===== src/rtl/rr_pkt_mux_arb.sv =====
// rr_pkt_mux_arb: round-robin packet arbiter with a registered output beat.
// Optional stall watchdog compiled in with RR_PKT_MUX_ARB_TIMEOUT_EN.
module rr_pkt_mux_arb #(
    parameter int WIDTH     = 32,
    parameter int CNT       = 5,
    parameter int SEL_WIDTH = 3,
    parameter int TIMEOUT   = 16
) (
    input  logic                 clk,
    input  logic                 rst_n,
    input  logic [CNT-1:0]       in_valid,
    input  logic [CNT-1:0]       in_last,
    input  logic [WIDTH*CNT-1:0] in_data,
    output logic [CNT-1:0]       in_ready,
    output logic [SEL_WIDTH-1:0] sel,
    output logic [CNT-1:0]       gnt,
    output logic                 out_valid,
    output logic                 out_last,
    output logic [WIDTH-1:0]     out_data,
    input  logic                 out_ready,
    output logic                 busy,
    output logic                 timeout_err
);

    typedef enum logic {IDLE, BUSY} state_t;

    state_t               state, state_d;
    logic [SEL_WIDTH-1:0] ptr, ptr_d, sel_d;
    logic [SEL_WIDTH-1:0] pick, pick_hi, pick_lo;
    logic [CNT-1:0]       gnt_d;
    logic                 hi_any, lo_any;
    logic                 cur_valid, cur_last;
    logic [WIDTH-1:0]     cur_data;
    logic                 take, accept, wd_fire;

    if ((2 ** SEL_WIDTH) < CNT) begin : g_sel_chk
        $error("SEL_WIDTH too narrow to encode CNT requesters");
    end

    // Round-robin pick: lowest requester above ptr, else lowest overall.
    always_comb begin
        pick_hi = '0;
        pick_lo = '0;
        hi_any  = 1'b0;
        lo_any  = 1'b0;
        for (int i = CNT - 1; i >= 0; i--) begin
            if (in_valid[i]) begin
                lo_any  = 1'b1;
                pick_lo = SEL_WIDTH'(i);
            end
            if (in_valid[i] && (i > int'(ptr))) begin
                hi_any  = 1'b1;
                pick_hi = SEL_WIDTH'(i);
            end
        end
        pick = hi_any ? pick_hi : pick_lo;
    end

    // Steer the granted requester's beat using the one-hot grant.
    always_comb begin
        cur_valid = 1'b0;
        cur_last  = 1'b0;
        cur_data  = '0;
        for (int i = 0; i < CNT; i++) begin
            if (gnt[i]) begin
                cur_valid = in_valid[i];
                cur_last  = in_last[i];
                cur_data  = in_data[WIDTH*i +: WIDTH];
            end
        end
    end

    assign busy     = (state == BUSY);
    assign take     = busy && (!out_valid || out_ready);
    assign in_ready = {CNT{take}} & gnt;
    assign accept   = take && cur_valid;

`ifdef RR_PKT_MUX_ARB_TIMEOUT_EN
    localparam int CW = $clog2(TIMEOUT + 1);

    logic [CW-1:0] wd_cnt, wd_cnt_d;

    // Count stalled grant cycles; fire when the limit is reached.
    always_comb begin
        wd_cnt_d = wd_cnt;
        wd_fire  = 1'b0;
        if (!busy || accept) begin
            wd_cnt_d = '0;
        end else if (!cur_valid) begin
            wd_cnt_d = wd_cnt + CW'(1);
            if (wd_cnt_d == CW'(TIMEOUT)) begin
                wd_fire  = 1'b1;
                wd_cnt_d = '0;
            end
        end
    end

    // Watchdog counter and one-cycle release pulse.
    always_ff @(posedge clk) begin
        if (!rst_n) begin
            wd_cnt      <= '0;
            timeout_err <= 1'b0;
        end else begin
            wd_cnt      <= wd_cnt_d;
            timeout_err <= wd_fire;
        end
    end
`else
    assign wd_fire     = 1'b0;
    assign timeout_err = 1'b0;
`endif

    // Next grant state: arbitrate in IDLE, hold the grant for a packet.
    always_comb begin
        state_d = state;
        ptr_d   = ptr;
        sel_d   = sel;
        gnt_d   = gnt;
        unique case (state)
            IDLE: begin
                if (lo_any) begin
                    state_d = BUSY;
                    sel_d   = pick;
                    gnt_d   = CNT'(1) << pick;
                end
            end
            BUSY: begin
                if ((accept && cur_last) || wd_fire) begin
                    state_d = IDLE;
                    ptr_d   = sel;
                    gnt_d   = '0;
                end
            end
            default: state_d = IDLE;
        endcase
    end

    // Grant state register.
    always_ff @(posedge clk) begin
        if (!rst_n) begin
            state <= IDLE;
            ptr   <= SEL_WIDTH'(CNT - 1);
            sel   <= '0;
            gnt   <= '0;
        end else begin
            state <= state_d;
            ptr   <= ptr_d;
            sel   <= sel_d;
            gnt   <= gnt_d;
        end
    end

    // Output beat register: load on accept, clear on drain.
    always_ff @(posedge clk) begin
        if (!rst_n) begin
            out_valid <= 1'b0;
            out_last  <= 1'b0;
            out_data  <= '0;
        end else if (accept) begin
            out_valid <= 1'b1;
            out_last  <= cur_last;
            out_data  <= cur_data;
        end else if (out_ready) begin
            out_valid <= 1'b0;
        end
    end

endmodule


===== config.mk =====
export PLATFORM = ihp-sg13g2
export DESIGN_NAME = rr_pkt_mux_arb
export DESIGN_NICKNAME = d
export VERILOG_FILES = /design/src/rtl/rr_pkt_mux_arb.sv
export SDC_FILE = /design/constraint.sdc
export NUM_CORES = 1
export LEC_CHECK = 0
export BUFFER_PORTS_ARGS = -buffer_cell sg13g2_buf_2
export CAP_MARGIN = 5
export CORE_ASPECT_RATIO = 1.1
export CORE_MARGIN = 24
export CORE_UTILIZATION = 40
export CTS_BUF_LIST = sg13g2_buf_16
export DETAILED_ROUTE_END_ITERATION = 10
export PLACE_DENSITY = 0.71
export RECOVER_POWER = 100
export SYNTH_ARGS = -nofsm -noshare
export SYNTH_HDL_FRONTEND = slang
export SYNTH_SLANG_ARGS = --single-unit
export TNS_END_PERCENT = 1

===== constraint.sdc =====
create_clock -name clk -period 1.61 [get_ports clk]
set_input_delay 0.0805 -clock clk [delete_from_list [all_inputs] [get_ports clk]]
set_output_delay 0.0805 -clock clk [all_outputs]
set_load 0.005 [all_outputs]

==> key figures, run 1 <==
Critical path
  – WS Path Type: flip-flop to flip-flop
  – WP data arrival: 1480 ps
  – Most numerous cell on the critical path: buf_1
  – CP required: approximately 1700 ps
  – Crit end category: flip-flop
  – CP max FO: 8
  – Crit-path max cell delay: between 200 and 250 ps
  – Cells along the critical path: nor2b_2, buf_1, buf_1, a221oi_1, or3_1, a22oi_1, mux2_1, and2_1
  – Crit path launch type: flip-flop
  – R2R depth: 8
  – Reg-to-reg endpoint: out_data[7]
  – Top delay family on crit path: buffers and inverters
  – R2r startpoint: gnt[1]
  – Sum of buffers and inverters on the critical path: 2
  – Worst R2R Setup Slack: 180 ps
  – Crit-path slowest cell: dfrbpq_1

STA
  – Max Clock Freq: 699 MHz
  – Max-slew violations: 0
  – Worst slew margin: 92.2%
  – RSZ-0062 raised after global routing: no
  – Final Hold Fails: 0
  – # setup viols final: 0
  – Actual slew at the worst max-slew pin: 196 ps
  – TNS Setup: 0 ps
  – Max-fanout violation count: 0
  – Final period utilization: 88.8%
  – Fin crit period: 1430 ps
  – Clock skew: 1.86 ps

Routing
  – Wire per inst: about 28 µm
  – Remaining DRCs: 0
  – DRT iter0 DRCs: 236
  – Metal3 WL: 9540 µm
  – Number of routed nets with antenna violations: 0
  – Metal2 WL: ~11,000 µm
  – Via density: roughly 5.4
  – Initial DRT Pass Iterations: 4
  – Final wirelength: 20,600 µm
  – Metal4 WL: ~370 µm
  – Vias: slightly below 4,000

Synth
  – Flops & latches, synth: 46
  – YS warnings: 1
  – Avg Cell Area, Syn: around 15 µm²
  – Synth Flop Type: dfrbpq_1
  – Synth cell types: 31
  – Post-synth top area share: 34.6%
  – Seq/Total Area, Yosys: 34.6%
  – Count leader, synth: dfrbpq_1
  – Post-synth top cells: 46 x dfrbpq_1, 44 x and2_1, 41 x a21oi_1
  – Largest cells by area after synthesis: dfrbpq_1 35%, mux2_1 9.2%, a221oi_1 7.8%, or3_1 6.2%, and2_1 6.1%
  – Synth area leader: dfrbpq_1
  – Syn Inst Count: about 450
  – Cell Area, Synth: about 0.0065 mm²

GRT
  – Largest net degree at the start of global routing: 9
  – Vias in the first global route: around 4,100
  – Total gr overflow: 0
  – Overall Global Routing Usage: 8.67%
  – Initial antenna violation count: 0
  – First-pass GRT wire length: between 20,000 and 30,000 µm

Run status
  – Status: completed

Power
  – Internal power: 2.68 mW
  – VDD IR max: about 14,000 µV
  – Sw Share: 18.4%
  – Comb pwr share: 15.4%
  – Power per cell area: 362 mW/mm²
  – Power Total: ~3.3 mW
  – Leakage: 456 nW
  – Clock group share of total power: 35.9%
  – Net Sw Power: 0.602 mW
  – Sequential Power Share: 48.7%

Floorplanning
  – Die area: 0.0308 mm²
  – Tap cells: 0
  – Num ports: 222
  – Cell Rows: 34
  – Chip Width: around 170 µm
  – Core region area: 0.0156 mm²
  – Initial Utilization: 41.7%
  – Die H: 182 µm

Clock tree
  – # resized after CTS: 0
  – Setup bufs post-CTS: 0
  – Max clock buf depth: 2
  – Clk sinks: 46
  – Cts bufs inserted: 9
  – Clk Latency, worst-skew pair: 160 ps
  – CTS tree: built
  – Clock transition at the registers of the reported paths: 20 ps
  – H-tree depth: 3
  – CTS Hold Buffers Added: 0
  – CTS Root Buffer Type: buf_16

Placement
  – GP Congestion: 0.630
  – Placed cell area: 0.00872 mm²
  – Buffers added on ports: 220
  – Final HPWL DP: around 18,000 µm

Worst hold path
  – Hold path depth: 2
  – Hold Path Origin: rst_n
  – Min-Delay Endpoint: out_data[19]
  – Hold WC Path Type: input port to flip-flop

Run
  – Number of max-cap violations: 0

Layout
  – Layout cell share with drive strength beyond 1: between 20 and 30%
  – Antenna diode count: 0
  – # fillers: about 920
  – NumNets Final: 905
  – Final Util: 58.0%
  – Area delta synth->final: 39.0%
  – Final non-filler cell area: 0.00905 mm²
[worst max path at each step]
stage,startpoint,endpoint,slack (ps),cells after the start
6_report,gnt[1],out_data[7],180,8
5_1_grt,gnt[0],out_data[12],40,8
4_1_cts,gnt[0],out_data[29],160,8
3_5_place_dp,gnt[0],out_data[29],170,8
3_3_place_gp,gnt[0],out_data[7],240,8
2_1_floorplan,gnt[1],out_data[16],430,10
[registers in the layout (all words and copies together) (netlist names)]
register,cells
out_last,1
out_valid,1
out_data,32
sel,3
ptr,3
busy,1
gnt,5
[power groups by stage]
stage	logic, mW	clock network, mW	registers (mW)
floorplan	0.309	0	1.61
global placement	0.497	0	1.61
detailed placement	0.507	0	1.61
CTS	0.509	1.20	1.60
global route	0.555	1.25	1.60
finish	0.505	1.18	1.60
[metrics by stage]
step / hold WS [ps] / setup WS [ps] / instances
2_1_floorplan: 241 / 431 / 490
3_3_place_gp: 302 / 236 / 721
3_5_place_dp: 302 / 170 / 721
4_1_cts: 133 / 163 / 732
5_1_grt: 143 / 35.8 / 732
6_report: 144 / 180 / 732
[layout by cell type (no fill, tap or decap), types with 7 or more instances in the layout]
cell type | synthesis | layout
nand2_1 | 13 | 14
a21oi_1 | 41 | 41
buf_2 | 13 | 174
or3_1 | 32 | 32
nand2b_1 | 8 | 8
mux2_1 | 33 | 33
a22oi_1 | 33 | 33
buf_16 | 3 | 9
tiehi | 1 | 46
buf_1 | 25 | 102
nor2b_1 | 34 | 34
and2_1 | 44 | 44
dfrbpq_1 | 46 | 46
nor2_1 | 9 | 9
o21ai_1 | 8 | 8
nand3_1 | 7 | 7
a221oi_1 | 35 | 35
inv_1 | 40 | 42
[layout make-up]
type	count	area, µm²	share of cell area (%)
tie	47	341	3.77
clock inverter	2	10.9	0.120
sequential	46	2250	24.9
inverter	40	218	2.41
multi-input combinational	311	3490	38.5
clock buffer	9	408	4.51
timing repair buffer	277	2330	25.8
[worst register-to-register path, stage delays in order (launching register included)]
cell	delay [ps]
dfrbpq_1	240
nor2b_2	70
buf_1	200
buf_1	210
a221oi_1	110
or3_1	170
a22oi_1	110
mux2_1	120
and2_1	90
[kinds of logic after synthesis]
| logic type | after synthesis | share of synthesized area (%) |
|---|---|---|
| compound gates | 118 | 20.4 |
| flops | 46 | 34.6 |
| mux | 33 | 9.20 |
| buf+inv | 86 | 11.6 |
| other cells | 2 | 0.223 |
| simple gates | 160 | 24.0 |
[layer usage]
| metal | global-route usage (%) | up-vias | part of all wire [%] |
|---|---|---|---|
| Metal5 | 0 | - | 0 |
| Metal4 | 0 | 0 | 1.8 |
| Metal1 | - | 2137 | - |
| Metal2 | 21.3 | 1754 | 52 |
| Metal3 | 14.1 | 66 | 46 |
(Power assumes the default switching activity.)
==> inputs of run 2 (changes only) <==
Settings changed: CELL_PAD_IN_SITES_DETAIL_PLACEMENT from default to 2, CELL_PAD_IN_SITES_GLOBAL_PLACEMENT from default to 2, CORE_UTILIZATION 40 to 27, PLACE_DENSITY 0.71 to default, PLACE_DENSITY_LB_ADDON from default to 0.1.
==> key figures, run 2 (synthesis gave the netlist of run 1 again) <==
Clock tree
  – # resized after CTS: 0
  – H-tree depth: 3
  – Max clock buf depth: 2
  – CTS Root Buffer Type: buf_16
  – CTS Hold Buffers Added: 0
  – Cts bufs inserted: 9
  – Clk sinks: between 40 and 50
  – Setup bufs post-CTS: 0
  – CTS tree: built
  – Clk Latency, worst-skew pair: 170 ps
  – Clock transition at the registers of the reported paths: about 20 ps

STA
  – RSZ-0062 raised after global routing: no
  – Final period utilization: 93.2%
  – Actual slew at the worst max-slew pin: 239 ps
  – Worst slew margin: 90.5%
  – TNS Setup: 0 ps
  – # setup viols final: 0
  – Hold_ws: 146 ps
  – Setup WS post-layout: around 110 ps
  – Clock skew: 3.94 ps
  – Final Hold Fails: 0
  – Max-fanout violation count: 0
  – Fin crit period: about 1500 ps
  – Max Clock Freq: 667 MHz
  – Max-slew violations: 0

Layout
  – Area delta synth->final: 40.0%
  – Antenna diode count: 0
  – Max FFs per register: 32
  – Most common cell after layout, fill and taps aside: buf_2
  – Most frequent cells in the layout: 179 x buf_2, 100 x buf_1, 46 x dfrbpq_1, 46 x tiehi, 44 x and2_1
  – NumNets Final: 909
  – Final Util: between 30 and 40%
  – Most flop-heavy register: out_data
  – Layout Cells excl Fill: 736
  – Largest registers: out_data (32), gnt (5)
  – Layout cell share with drive strength beyond 1: 26.2%
  – Final non-filler cell area: 0.00911 mm²

GRT
  – Largest net degree at the start of global routing: 9
  – Total gr overflow: 0
  – Initial antenna violation count: 0
  – First-pass GRT wire length: 35,600 µm
  – Overall Global Routing Usage: 7.84%
  – Vias in the first global route: 4,586

Critical path
  – Crit end category: flip-flop
  – Crit path launch type: flip-flop
  – WP data arrival: 1550 ps
  – Crit-path max cell delay: 210 ps
  – WS Path Type: flip-flop to flip-flop
  – Cells along the critical path: nor2b_2, buf_2, buf_2, buf_2, a221oi_1, or3_1, a22oi_1, mux2_1, and2_1
  – Most numerous cell on the critical path: buf_2
  – Crit-path slowest cell: dfrbpq_1
  – CP required: 1660 ps
  – CP max FO: 8
  – Top delay family on crit path: buffers and inverters
  – Sum of buffers and inverters on the critical path: 3

Routing
  – Metal4 WL: 88 µm
  – DRT iter0 DRCs: 146
  – Number of routed nets with antenna violations: 0
  – Metal3 WL: 10,600 µm
  – Initial DRT Pass Iterations: 4
  – Final wirelength: 24,600 µm
  – Vias: 4,018
  – Wire per inst: 33.5 µm
  – Via density: around 5.5
  – Metal2 WL: 14,000 µm
  – Remaining DRCs: 0

Floorplanning
  – Num ports: 222
  – Die H: 211 µm
  – Die area: just over 0.04 mm²
  – Cell Rows: 42
  – Chip Width: 196 µm
  – Initial Utilization: between 20 and 30%
  – Tap cells: 0
  – Core region area: about 0.023 mm²

Placement
  – Buffers added on ports: 220
  – Post-Place Setup Slack: 117 ps
  – GP Congestion: a little over 0.6
  – Cell total after placement: roughly 730
  – Final HPWL DP: about 21,000 µm
  – Placed cell area: slightly below 0.009 mm²

Run
  – Number of max-cap violations: 0

Worst hold path
  – Hold WC Path Type: input port to flip-flop

Run status
  – Status: completed

Power
  – Power Total: 3.33 mW
  – Power per cell area: 365 mW/mm²
  – VDD IR max: between 9000 and 10,000 µV
  – Leakage: 918 nW
==> run 2: cell count changes in the layout (fill, tap and decap cells not counted) <==
cell | previous run | this run
buf_8 | 0 | 2
buf_2 | 174 | 179
buf_1 | 102 | 100
buf_4 | 1 | 0
==> run 2: routing by layer <==
metal	GRT usage (%)	part of all wire, %
Metal2	20.2	57
Metal5	0	0
Metal4	0.106	0.36
Metal3	11.9	43
==> run 2: power breakdown <==
group	switching, mW	total, mW	internal [mW]
Clock	0.386	1.20	0.816
Sequential	0.0134	1.60	1.58
Combinational	0.246	0.531	0.285
==> run 2: final timing paths <==
| path | end | depth (start not counted) | startpoint | slack [ps] |
|---|---|---|---|---|
| max reg2reg | out_data[9] | 9 | gnt[0] | 110 |
| min | out_valid | 3 | out_ready | 150 |
| min reg2reg | out_last | 2 | out_last | 310 |
| max | out_data[9] | 9 | gnt[0] | 110 |
==> run 2: layout make-up <==
type                            count  area (µm²)
Inverter                           40         218
Clock inverter                      2        10.9
Clock buffer                        9         408
Sequential cell                    46        2250
Multi-Input combinational cell    311        3490
Timing Repair Buffer              281        2400
Fill cell                        1706       14400
Tie cell                           47         341
==> run 2: worst reg2reg max path, stage delays in order, from the launching register on <==
cell	delay, ps
dfrbpq_1	210
nor2b_2	130
buf_2	150
buf_2	170
buf_2	170
a221oi_1	100
or3_1	170
a22oi_1	100
mux2_1	120
and2_1	80
==> inputs of run 3 (changes only) <==
Settings changed: CELL_PAD_IN_SITES_DETAIL_PLACEMENT 2 to 0, CELL_PAD_IN_SITES_GLOBAL_PLACEMENT 2 to 1, CORE_UTILIZATION 27 to 35.
==> key figures, run 3 (synthesis gave the netlist of run 1 again) <==
Run status
  – Status: completed

Routing
  – Number of routed nets with antenna violations: 0
  – DRT iter0 DRCs: 211
  – Remaining DRCs: 0
  – Wire per inst: 28.8 µm
  – Vias: a little under 4,000
  – Via density: around 5.4
  – Initial DRT Pass Iterations: 4
  – Final wirelength: 21,100 µm

Layout
  – Area taken by flip-flops and latches: 0.00225 mm²
  – Most flop-heavy register: out_data
  – # fillers: 1,160
  – Layout cell share with drive strength beyond 1: 26.3%
  – Area delta synth->final: 39.2%
  – Most frequent cells in the layout: 181 x buf_2, 96 x buf_1, 46 x dfrbpq_1, 46 x tiehi, 44 x and2_1
  – NumNets Final: 906
  – Antenna diode count: 0
  – Multi-input logic area: 0.00348 mm²
  – Largest registers: out_data (32), gnt (5)
  – Max FFs per register: 32
  – Most common cell after layout, fill and taps aside: buf_2

Clock tree
  – CTS Hold Buffers Added: 0
  – Max clock buf depth: 2
  – Clock transition at the registers of the reported paths: roughly 20 ps
  – Clk Latency, worst-skew pair: 160 ps
  – CTS tree: built
  – Clk sinks: 46
  – H-tree depth: 3
  – Cts bufs inserted: 9
  – CTS Root Buffer Type: buf_16

STA
  – Hold_ws: 171 ps
  – # setup viols final: 0
  – Fin crit period: ~1400 ps
  – Worst slew margin: 91.8%
  – Actual slew at the worst max-slew pin: between 200 and 250 ps
  – Clock skew: between 1.5 and 2 ps
  – Max-fanout violation count: 0
  – RSZ-0062 raised after global routing: no
  – Final Hold Fails: 0
  – Max Clock Freq: 693 MHz
  – Final period utilization: approximately nine tenths
  – TNS Setup: 0 ps
  – Max-slew violations: 0

Critical path
  – Sum of buffers and inverters on the critical path: 2
  – WS Path Type: flip-flop to flip-flop
  – Worst R2R Setup Slack: approximately 170 ps
  – Top delay family on crit path: simple AND/OR/NAND/NOR gates
  – Crit end category: flip-flop
  – Crit-path slowest cell: dfrbpq_1
  – Cells along the critical path: nor2b_2, a22oi_1, a21oi_1, nor2b_2, buf_2, buf_2, mux2_1, and2_1
  – CP required: 1660 ps
  – CP max FO: 6
  – WP data arrival: 1490 ps
  – Crit path launch type: flip-flop
  – Crit-path max cell delay: 200 ps

GRT
  – Largest net degree at the start of global routing: 9
  – Vias in the first global route: 4,225
  – Initial antenna violation count: 0
  – Total gr overflow: 0
  – Overall Global Routing Usage: 8.20%
  – First-pass GRT wire length: 30,400 µm

Floorplanning
  – Initial Utilization: approximately 36%
  – Die area: ~0.034 mm²
  – Core region area: around 0.018 mm²
  – Num ports: 222
  – Cell Rows: 37
  – Chip Width: between 150 and 200 µm
  – Die H: between 150 and 200 µm
  – Tap cells: 0

Power
  – VDD IR max: about 5500 µV
  – Power per cell area: roughly 360 mW/mm²
  – Leakage: between 600 and 700 nW

Worst hold path
  – Hold WC Path Type: input port to flip-flop

Placement
  – Final HPWL DP: 18,600 µm
  – Buffers added on ports: 220
  – GP Congestion: 0.619

Run
  – Number of max-cap violations: 0
[run 3: repair_timing]
item | 4_1_cts | 5_1_grt
setup buffers | 0 | 0
endpoints found under the setup margin | 0 | 2
resized for setup | 0 | 2
[run 3: final timing paths]
| check | startpoint | depth (start not counted) | to |
|---|---|---|---|
| max | gnt[0] | 8 | out_data[2] |
| min | out_ready | 3 | out_valid |
| max reg2reg | gnt[0] | 8 | out_data[2] |
| min reg2reg | sel[0] | 2 | ptr[0] |
[run 3: layer usage]
| metal | share of wire, % | GRT usage [%] | wire length (µm) | vias to the layer above |
|---|---|---|---|---|
| Metal5 | 0.081 | 0 | 17 | - |
| Metal4 | 2.6 | 0.212 | 557 | 6 |
| Metal3 | 43 | 12.5 | 9160 | 68 |
| Metal2 | 54 | 21.0 | 11300 | 1717 |
| Metal1 | - | - | - | 2138 |
[run 3: through the flow]
stage	power [mW]	utilization, %	worst slack [ps]	instance area, µm²	cells
2_1_floorplan	1.91	-	431	6840	490
3_3_place_gp	2.12	48.2	193	8740	722
3_5_place_dp	2.12	48.2	93.5	8740	722
4_1_cts	3.31	50.5	82.5	9160	733
5_1_grt	3.40	50.0	35.2	9060	733
6_report	3.28	50.0	166	9060	733
[run 3: cell type report]
type,instances,share of cell area (%)
Clock buffer,9,4.50
Tie cell,47,3.76
Multi-Input combinational cell,311,38.4
Clock inverter,2,0.120
Inverter,40,2.40
Sequential cell,46,24.9
Timing Repair Buffer,278,26.0
[run 3: worst register-to-register path, stage by stage (launching register included)]
cell and delay, ps:
dfrbpq_1 200, nor2b_2 150, a22oi_1 80, a21oi_1 120
nor2b_2 200, buf_2 170, buf_2 150, mux2_1 180
and2_1 80
[run 3: report_power, final]
| part | switching [mW] | internal, mW | total (mW) |
|---|---|---|---|
| clock network | 0.356 | 0.815 | 1.17 |
| registers | 0.0141 | 1.58 | 1.60 |
| logic | 0.225 | 0.280 | 0.506 |
